<file path="src/rtl/reset_sequencer.sv">
// Multi-source reset generator: a request edge restarts a held reset, then stages release in order.
// Optional macro RESET_SEQ_CAUSE_EN records which request bits caused the last restart.
module reset_sequencer #(
    parameter int unsigned NUM_SOURCES      = 2,
    parameter int unsigned NUM_STAGES       = 2,
    parameter int unsigned HOLD_CYCLES      = 128,
    parameter int unsigned STAGE_GAP_CYCLES = 16
) (
    input  logic                   clk_ext,
    input  logic                   reset,
    input  logic [NUM_SOURCES-1:0] req,
    output logic [NUM_STAGES-1:0]  rstn_stage,
    output logic                   busy,
    output logic [NUM_SOURCES-1:0] cause
);

    localparam int unsigned HOLD_W = $clog2((HOLD_CYCLES > 2) ? HOLD_CYCLES : 2);
    localparam int unsigned GAP_W  = $clog2((STAGE_GAP_CYCLES > 2) ? STAGE_GAP_CYCLES : 2);
    localparam int unsigned IDX_W  = $clog2((NUM_STAGES > 2) ? NUM_STAGES : 2);
    localparam int unsigned ST_W   = NUM_STAGES;

    localparam logic [HOLD_W-1:0] HOLD_LOAD = HOLD_W'(HOLD_CYCLES - 1);
    localparam logic [GAP_W-1:0]  GAP_LOAD  = GAP_W'(STAGE_GAP_CYCLES - 1);
    localparam logic [IDX_W-1:0]  LAST_IDX  = IDX_W'(NUM_STAGES - 1);

    typedef enum logic [1:0] {
        HOLD    = 2'd0,
        RELEASE = 2'd1,
        IDLE    = 2'd2
    } state_t;

    state_t                 state, state_n;
    logic [HOLD_W-1:0]      hold_cnt, hold_cnt_n;
    logic [GAP_W-1:0]       gap_cnt, gap_cnt_n;
    logic [IDX_W-1:0]       stage_idx, stage_idx_n;
    logic [NUM_STAGES-1:0]  rstn_n;
    logic                   busy_n;
    logic [NUM_SOURCES-1:0] req_d;
    logic [NUM_SOURCES-1:0] trig;

    assign trig = req & ~req_d;

    always_ff @(posedge clk_ext or posedge reset) begin
        if (reset) begin
            state      <= HOLD;
            hold_cnt   <= HOLD_LOAD;
            gap_cnt    <= '0;
            stage_idx  <= '0;
            rstn_stage <= '0;
            busy       <= 1'b1;
            req_d      <= '0;
        end else begin
            state      <= state_n;
            hold_cnt   <= hold_cnt_n;
            gap_cnt    <= gap_cnt_n;
            stage_idx  <= stage_idx_n;
            rstn_stage <= rstn_n;
            busy       <= busy_n;
            req_d      <= req;
        end
    end

    // A trigger overrides every state, including a release due on the same edge.
    always_comb begin
        state_n     = state;
        hold_cnt_n  = hold_cnt;
        gap_cnt_n   = gap_cnt;
        stage_idx_n = stage_idx;
        rstn_n      = rstn_stage;
        busy_n      = busy;

        if (|trig) begin
            state_n     = HOLD;
            hold_cnt_n  = HOLD_LOAD;
            gap_cnt_n   = '0;
            stage_idx_n = '0;
            rstn_n      = '0;
            busy_n      = 1'b1;
        end else begin
            case (state)
                HOLD: begin
                    busy_n = 1'b1;
                    if (hold_cnt != '0) begin
                        hold_cnt_n = hold_cnt - HOLD_W'(1);
                    end else if (~|req) begin
                        rstn_n[0] = 1'b1;
                        if (NUM_STAGES == 1) begin
                            state_n = IDLE;
                            busy_n  = 1'b0;
                        end else begin
                            state_n     = RELEASE;
                            stage_idx_n = IDX_W'(1);
                            gap_cnt_n   = GAP_LOAD;
                        end
                    end
                end
                RELEASE: begin
                    busy_n = 1'b1;
                    if (gap_cnt != '0) begin
                        gap_cnt_n = gap_cnt - GAP_W'(1);
                    end else begin
                        rstn_n = rstn_stage | (ST_W'(1) << stage_idx);
                        if (stage_idx == LAST_IDX) begin
                            state_n = IDLE;
                            busy_n  = 1'b0;
                        end else begin
                            stage_idx_n = stage_idx + IDX_W'(1);
                            gap_cnt_n   = GAP_LOAD;
                        end
                    end
                end
                IDLE: begin
                    rstn_n = '1;
                    busy_n = 1'b0;
                end
                default: begin
                    state_n = HOLD;
                end
            endcase
        end
    end

`ifdef RESET_SEQ_CAUSE_EN
    // Cause survives the sequence so software can read why the last restart happened.
    always_ff @(posedge clk_ext or posedge reset) begin
        if (reset) begin
            cause <= '0;
        end else if (|trig) begin
            cause <= trig;
        end
    end
`else
    assign cause = '0;
`endif

endmodule

</file>
<file path="config.mk">
export PLATFORM = ihp-sg13g2
export DESIGN_NAME = reset_sequencer
export DESIGN_NICKNAME = d
export VERILOG_FILES = /design/src/rtl/reset_sequencer.sv
export SDC_FILE = /design/constraint.sdc
export NUM_CORES = 1
export LEC_CHECK = 0
export ABC_AREA = 1
export BUFFER_PORTS_ARGS = -buffer_cell sg13g2_buf_2
export CAP_MARGIN = 20
export CORE_AREA = 18 18 81 84
export CTS_BUF_LIST = sg13g2_buf_16
export DETAILED_ROUTE_END_ITERATION = 12
export DIE_AREA = 0 0 99 102
export PLACE_DENSITY = 0.64
export SYNTH_ARGS = -nofsm -noshare
export SYNTH_HDL_FRONTEND = slang
export SYNTH_SLANG_ARGS = --single-unit
</file>
<file path="constraint.sdc">
create_clock -name clk_ext -period 2 [get_ports clk_ext]
set_input_delay 0.3 -clock clk_ext [delete_from_list [all_inputs] [get_ports clk_ext]]
set_output_delay 0.3 -clock clk_ext [all_outputs]
set_load 0.01 [all_outputs]
</file>
==> results.yml, run 1 <==
timing:
  hold_viol: 0
  skew_ps: 1.01
  rsz0062_at_grt: "false"
  fin_crit_sh_pct: 54.8
  drv_fanout: 0
  max_freq_ghz: 0.913
  period_minus_slack_ps: 1100
  final_max_slew_viol_count: 0
  tightest_slew_ps: 228
  setup_viol: 0
  relSlewSlack_pct: 90.9
  fin_setup_tns_ps: 0
cells_and_area:
  mostFrequentLayoutCells: "nand2_1 (24), dfrbpq_1 (19), inv_1 (17), a21oi_1 (12)"
  final_common_cell: "nand2_1"
  num-fill-cells: 231
  n_antenna_cell: 0
  syn_to_final_growth_pct: 17.3
  regArea_um2: 931
  drive_above_1_share_pct: 19.1
  num-nets-final: 136
  multiInputGateArea_um2: 686
  fin_util_pct: 50.9
die:
  initial_core_util_pct: 43.4
  core-area_um2: 4010
  num_tap_cells: 0
  die_width_um: 99
  die_area_um2: 10100
  fp-row-count: 17
  dieHeight_um: 102
  io_pins: 9
synth:
  synth_top_area_cell: "dfrbpq_1"
  netlist_area_um2: 1740
  synth_comb_area_leader: "simple AND/OR/NAND/NOR gates"
  synthMuxAreaShare_pct: 0
  avgSynthCellArea_um2: 14.9
  synth-seq-cells: 19
  synth.distinct_cells: 19
  synth.area.top_cells: "dfrbpq_1 (53%), nand2_1 (10%), a21oi_1 (6.3%)"
  synth_xor_area_share_pct: 0
  synth-simple-area-share_pct: 30.0
  synth_compound_area_share_pct: 9.38
  synth-seq-area-share_pct: 53.5
  synth_top_area_share_pct: 53.5
  yosysWarnings: 1
  syn_inst: 117
cts:
  cts_buffers: 5
  path_clk_slew_ps: 20
  cts_max_path_buffers: 2
  cts_tree: "built"
  postCtsSetupRepairBufs: 0
  cts_hold_repair.buffers: 0
  cts_resized: 0
  clock_latency_ps: 130
  cts_root_buffer: "buf_16"
  clock-sinks: 19
  cts_htree_levels: 2
setup_path:
  endpoint_kind: "flip-flop"
  startpoint_type: "input pin"
  crit_fanout: 8
  path_class: "input pin to flip-flop"
  arrival_ps: 1100
  r2r_start: "req_d[1]"
  cp-startpoint: "req[0]"
  cp_data_required_time_ps: 2000
grt:
  grt.overflow.total: 0
  grt_pass1_wl_um: 4360
  grt_pass1_vias: 749
  grt_max_degree: 9
  grt_antenna_before_repair: 0
  grt_use_total_pct: 4.12
routing:
  vias_per_cell: 5.87
  drt_first_pass_iters: 4
  vias: 769
  drc: 0
  wl_metal3_um: 1040
  ant_nets: 0
  routed_wl_um: 2560
  wl_metal2_um: 1450
  metal4_length_um: 64
  wl_per_cell_um: 19.5
  drt_iter0_drc: 57
placed_design:
  dpl.hpwl_um: 1980
  gp_congestion: 0.469
  io_buffers: 6
pwr:
  power.leakage_nw: 136
  powerDensity_nw_per_um2: 700
  ir_drop_mv: 6.97
  finalPower_mw: 1.43
status:
  status: "complete, no violations"
run:
  maxCapViolations: 0
worst_hold_path:
  hp-start: "req[1]"
  hold_path.class: "input pin to flip-flop"
==> path summary, 6_finish.rpt <==
path                                     to  slack [ps]  cells after the start
worst max-delay path             gap_cnt[2]         900                      8
worst min-delay path               req_d[1]         270                      1
worst max register to register   gap_cnt[2]         950                      8
worst min register to register  hold_cnt[6]         300                      2
max in group asynchronous          req_d[1]        1190                      3
min in group asynchronous        gap_cnt[2]         520                      2
==> layer usage <==
| metal | GRT usage (%) | vias to the layer above | part of all wire, % |
|---|---|---|---|
| Metal1 | - | 413 | - |
| Metal2 | 11.2 | 336 | 57 |
| Metal3 | 5.83 | 20 | 41 |
| Metal4 | 0 | 0 | 2.5 |
| Metal5 | 0 | - | 0 |
==> metrics by stage <==
| stage | hold slack [ps] | cells | setup slack (ps) | instance area (um2) |
|---|---|---|---|---|
| floorplan | 274 | 118 | 1080 | 1750 |
| global placement | 285 | 125 | 787 | 1810 |
| detailed placement | 289 | 125 | 788 | 1810 |
| CTS | 262 | 131 | 905 | 2040 |
| global route | 262 | 131 | 810 | 2040 |
| finish | 268 | 131 | 904 | 2040 |
==> registers in the layout, indices dropped and copies added, names as in the netlist <==
| register | flops |
|---|---|
| busy | 1 |
| gap_cnt | 4 |
| rstn_stage | 2 |
| hold_cnt | 7 |
| state | 2 |
| req_d | 2 |
| stage_idx | 1 |
==> synth_stat cells (all sizes together) <==
cell type and count:
nor2 8, nand3 6, nor2b 8, o21ai 6, nand2b 2, tielo 1, nand2 29, nand4 3
nand3b 1, a21oi 12, dfrbpq 19, nor3 1, nor4 1, inv 18, buf 2
==> report_power, final <==
group	internal (mW)	switching, mW
sequential	0.648	0.0431
clock	0.365	0.121
combinational	0.103	0.150
==> layout make-up <==
| cell class | instances | share of cell area, % |
|---|---|---|
| multi-input cells | 77 | 33.6 |
| inverters | 18 | 4.98 |
| clock buffers | 5 | 11.1 |
| repair buffers | 9 | 3.73 |
| clock inverters | 1 | 0.267 |
| flip-flops and latches | 19 | 45.6 |
| tie cells | 2 | 0.711 |
==> kinds of logic (layout without fill, tap and decap cells) <==
family / after synthesis / in the layout
buf+inv: 20 / 33
other cells: 1 / 2
simple gates: 59 / 59
flops: 19 / 19
compound gates: 18 / 18
==> worst max-delay path, cell delays in order <==
cell and delay (ps):
buf_2 60, nand2b_1 70, nand2_2 40, buf_1 180, nor2b_2 90, nand2_2 80, nand3_1 160, a21oi_1 110
No activity file was read; power rests on OpenSTA's default activity.
==> inputs of run 2 (changes only) <==
--- a/config.mk
+++ b/config.mk
@@ -12,7 +12,7 @@
 export CTS_BUF_LIST = sg13g2_buf_16
 export DETAILED_ROUTE_END_ITERATION = 12
 export DIE_AREA = 0 0 99 102
-export PLACE_DENSITY = 0.64
+export PLACE_DENSITY = 0.67
 export SYNTH_ARGS = -nofsm -noshare
 export SYNTH_HDL_FRONTEND = slang
 export SYNTH_SLANG_ARGS = --single-unit
==> constraint.sdc (replaced) <==
create_clock -name clk_ext -period 0.95 [get_ports clk_ext]
set_input_delay 0.1425 -clock clk_ext [delete_from_list [all_inputs] [get_ports clk_ext]]
set_output_delay 0.1425 -clock clk_ext [all_outputs]
set_load 0.01 [all_outputs]
==> results.yml, run 2 (synthesis gave the netlist of run 1 again) <==
setup_path:
  startpoint_type: "flip-flop"
  crit_fanout: 4
  path_class: "flip-flop to flip-flop"
  cp_data_required_time_ps: 960
  reg2reg_slack_ps: 30
  endpoint_kind: "flip-flop"
  reg2regPathDepth: 9
  r2r_start: "hold_cnt[1]"
  crit_buf_inv: 1
  worstPathCellList: "nand2_2 -> nor2_2 -> buf_2 -> nand2_1 -> nand2_2 -> nor2b_2 -> nand2b_1 -> nand2_1 -> a21oi_2"
  r2r-end: "hold_cnt[2]"
  critPathSlowestCell: "dfrbpq_2"
  arrival_ps: 930
  cpLargestDelayFamily: "simple AND/OR/NAND/NOR gates"
  max_stage_delay_ps: 190
cts:
  clock_latency_ps: 130
  cts_root_buffer: "buf_16"
  clock-sinks: 19
  cts_buffers: 5
  cts_htree_levels: 2
  path_clk_slew_ps: 20
  cts_max_path_buffers: 2
  cts_tree: "built"
grt:
  grt_pass1_wl_um: 4510
  grt_max_degree: 9
  grt_antenna_before_repair: 0
  grt_pass1_vias: 802
  grt_use_total_pct: 4.18
  grt.overflow.total: 0
pwr:
  ir_drop_mv: 14.1
  powerDensity_nw_per_um2: 1430
  power.leakage_nw: 129
timing:
  postLayoutSetupSlackWorst_ps: 29.0
  setup_viol: 0
  fin_setup_tns_ps: 0
  skew_ps: 1.46
  period_minus_slack_ps: 921
  relSlewSlack_pct: 91.2
  drv_fanout: 0
  final_max_slew_viol_count: 0
  tightest_slew_ps: 220
  fin_crit_sh_pct: 96.9
  max_freq_ghz: 1.09
  hold-worst-slack_ps: 113
  hold_viol: 0
  rsz0062_at_grt: "true"
cells_and_area:
  n_antenna_cell: 0
  syn_to_final_growth_pct: 26.2
  final_common_cell: "nand2_1"
  reg.largest.list: "hold_cnt (7), gap_cnt (4)"
  mostFrequentLayoutCells: "nand2_1 (23), inv_1 (15), dfrbpq_1 (15), buf_1 (15), a21oi_1 (10)"
  largest-register: "hold_cnt"
  fin_util_pct: 54.8
  largest_reg_flops: 7
  num-nets-final: 151
  num-fill-cells: 218
  fin_cells: 146
  drive_above_1_share_pct: 28.1
routing:
  drt_iter0_drc: 32
  drt_first_pass_iters: 4
  wl_per_cell_um: 19.4
  vias_per_cell: 5.58
  vias: 815
  ant_nets: 0
  routed_wl_um: 2830
  drc: 0
worst_hold_path:
  hold_path.class: "input pin to flip-flop"
  hp-start: "req[1]"
  min_to: "req_d[1]"
  holdPathStages: 1
die:
  die_width_um: 99
  die_area_um2: 10100
  dieHeight_um: 102
  num_tap_cells: 0
  initial_core_util_pct: 43.4
  fp-row-count: 17
  core-area_um2: 4010
  io_pins: 9
placed_design:
  dpl.hpwl_um: 1990
  gp_congestion: 0.473
  dp_cells: 129
  dpl_worst_slack_ps: 1.40
  io_buffers: 6
run:
  maxCapViolations: 0
status:
  status: "complete, no violations"
==> run 2: cell count changes in the layout (fill, tap and decap cells not counted), moves of 2 or more <==
cell / before / now
buf_1: 3 / 15
dfrbpq_1: 19 / 15
dfrbpq_2: 0 / 4
buf_2: 6 / 9
a21oi_1: 12 / 10
a21oi_2: 0 / 2
inv_1: 17 / 15
inv_2: 2 / 4
nor2_1: 5 / 3
nor2_2: 3 / 5
nor2b_1: 4 / 2
nor2b_2: 4 / 6
==> run 2: power by group <==
part,internal [mW],switching (mW)
Sequential,1.38,0.0928
Combinational,0.282,0.358
Clock,0.768,0.259
==> run 2: metrics by stage <==
| step | power [mW] | instance area [um2] |
|---|---|---|
| after global placement | 1.98 | 1840 |
| after floorplan | 1.85 | 1750 |
| after detailed placement | 2.01 | 1840 |
| final | 3.14 | 2200 |
| after CTS | 3.05 | 2090 |
| after global routing | 3.29 | 2200 |
==> run 2: how the worst max path moves through the flow <==
stage	from	endpoint	slack (ps)	depth (start not counted)
2_1_floorplan	state[0]	gap_cnt[0]	100	7
3_3_place_gp	hold_cnt[4]	gap_cnt[0]	40	7
3_5_place_dp	hold_cnt[1]	gap_cnt[1]	1	6
4_1_cts	hold_cnt[0]	hold_cnt[2]	5	9
5_1_grt	hold_cnt[1]	hold_cnt[5]	-60	8
6_report	hold_cnt[1]	hold_cnt[2]	30	9
==> run 2: layout make-up <==
type | instances | area (um2) | area share (%)
clock inverters | 1 | 5.44 | 0.248
inverters | 18 | 105 | 4.79
repair buffers | 24 | 191 | 8.68
multi-input cells | 77 | 715 | 32.6
flip-flops and latches | 19 | 938 | 42.7
clock buffers | 5 | 227 | 10.3
tie cells | 2 | 14.5 | 0.661
==> run 2: per-layer routing <==
layer	track usage (%)	wire length, um
Metal5	0	0
Metal4	0	116
Metal3	6.91	1110
Metal2	10.1	1600
==> run 2: what timing repair did <==
action                     CTS  global route
hold buffers                 0             0
cloned                       0             0
setup endpoints to repair    1            16
pin swaps                    4            11
setup buffers                3             8
resized for setup            0            16
==> inputs of run 3 (changes only) <==
==> constraint.sdc (replaced) <==
create_clock -name clk_ext -period 0.95 [get_ports clk_ext]
set_input_delay 0.19 -clock clk_ext [delete_from_list [all_inputs] [get_ports clk_ext]]
set_output_delay 0.19 -clock clk_ext [all_outputs]
set_load 0.01 [all_outputs]
==> results.yml, run 3 (synthesis gave the netlist of run 1 again) <==
die:
  num_tap_cells: 0
  io_pins: 9
  initial_core_util_pct: 43.4
  dieHeight_um: 102
  die_width_um: 99
  core-area_um2: 4010
  fp-row-count: 17
  die_area_um2: 10100
cells_and_area:
  fin_cells: 143
  num-nets-final: 148
  num-fill-cells: 223
  largest-register: "hold_cnt"
  regArea_um2: 934
  largest_reg_flops: 7
  multiInputGateArea_um2: 693
  syn_to_final_growth_pct: 23.0
  final_common_cell: "nand2_1"
  fin_util_pct: 53.4
  drive_above_1_share_pct: 21.0
  mostFrequentLayoutCells: "nand2_1 (24), inv_1 (17), dfrbpq_1 (17), buf_1 (14), a21oi_1 (12)"
  n_antenna_cell: 0
  reg.largest.list: "hold_cnt (7), gap_cnt (4)"
pwr:
  p_sw_mw: 0.670
  power.leakage_nw: 130
  p_seq_share_pct: 47.3
  clockPowerShare_pct: 33.3
  powerDensity_nw_per_um2: 1440
  ir_drop_mv: 9.66
  p_int_mw: 2.40
  power_switching_share_pct: 21.8
  p_comb_share_pct: 19.4
placed_design:
  io_buffers: 6
  gp_congestion: 0.473
  dpl.hpwl_um: 1970
  dp_cells: 133
routing:
  metal4_length_um: 42
  vias_per_cell: 5.66
  drt_iter0_drc: 42
  drc: 0
  wl_metal3_um: 1130
  ant_nets: 0
  wl_per_cell_um: 18.7
  wl_metal2_um: 1500
  vias: 809
  drt_first_pass_iters: 4
  routed_wl_um: 2670
worst_hold_path:
  hold_path.class: "input pin to flip-flop"
  hp-start: "req[0]"
grt:
  grt_use_total_pct: 4.34
  grt_antenna_before_repair: 0
  grt_pass1_wl_um: 4520
  grt_pass1_vias: 802
  top_usage_layer: "Metal2"
  use_metal3_pct: 6.99
  grt.overflow.total: 0
  metal2_usage_pct: 10.7
  metal4_usage_pct: 0
  grt_max_degree: 9
setup_path:
  startpoint_type: "flip-flop"
  arrival_ps: 920
  path_class: "flip-flop to flip-flop"
  cp_data_required_time_ps: 960
  r2r_start: "gap_cnt[1]"
  endpoint_kind: "flip-flop"
  cp-startpoint: "gap_cnt[1]"
  crit_fanout: 4
timing:
  hold-worst-slack_ps: 158
  final_max_slew_viol_count: 0
  max_freq_ghz: 1.11
  relSlewSlack_pct: 91.2
  rsz0062_at_grt: "true"
  drv_fanout: 0
  period_minus_slack_ps: 902
  hold_viol: 0
  setup_viol: 0
  skew_ps: 0.816
  fin_crit_sh_pct: 94.9
  tightest_slew_ps: 220
cts:
  clock-sinks: 19
  cts_tree: "built"
  cts_hold_repair.buffers: 0
  cts_max_path_buffers: 2
  clock_latency_ps: 130
  cts_htree_levels: 2
  cts_root_buffer: "buf_16"
  cts_buffers: 5
  path_clk_slew_ps: 20
status:
  status: "complete, no violations"
run:
  maxCapViolations: 0
-- run 3: worst max-delay path: stages, from the launching register on --
cell,delay [ps]
dfrbpq_1,190
nor2_2,90
nand3_1,140
nor2b_2,90
nand2_2,70
nand3_1,100
nand2_1,70
nand2_1,30
-- run 3: what timing repair did --
action | in CTS | in global routing
gates resized for setup | 0 | 5
setup buffers | 0 | 4
setup endpoints to repair | 0 | 13
-- run 3: power groups by stage --
stage / registers (mW) / clock network [mW] / logic, mW
finish: 1.46 / 1.02 / 0.596
CTS: 1.45 / 1.04 / 0.566
detailed placement: 1.45 / 0 / 0.562
floorplan: 1.45 / 0 / 0.402
global route: 1.47 / 1.08 / 0.676
global placement: 1.45 / 0 / 0.553
-- run 3: routing by layer --
layer   part of all wire (%)  vias up
Metal5                     0        -
Metal4                   1.6        0
Metal3                    42       16
Metal2                    56      354
Metal1                     -      439
-- run 3: per-stage QoR --
| step | setup WS, ps | area, um2 | power, mW | TNS (ps) |
|---|---|---|---|---|
| floorplan | 102 | 1750 | 1.85 | 0 |
| global placement | 22.8 | 1870 | 2.00 | 0 |
| detailed placement | 21.4 | 1870 | 2.01 | 0 |
| CTS | 7.97 | 2100 | 3.06 | 0 |
| global route | -50.7 | 2140 | 3.23 | -208 |
| finish | 48.1 | 2140 | 3.07 | 0 |
-- run 3: final timing paths --
check                      slack, ps  cells past startpoint          end
setup reg to reg                  50                      7   gap_cnt[0]
hold reg to reg                  290                      2  hold_cnt[2]
max in group asynchronous        390                      3         busy
setup / recovery                  50                      7   gap_cnt[0]
min in group asynchronous        450                      3  hold_cnt[0]
hold / removal                   160                      1     req_d[0]
-- run 3: layout make-up --
class                      instances  area share (%)
clock inverter                     1           0.254
sequential                        19            43.6
tie                                2           0.678
clock buffer                       5            10.6
multi-input combinational         77            32.4
timing repair buffer              21            7.71
inverter                          18            4.75
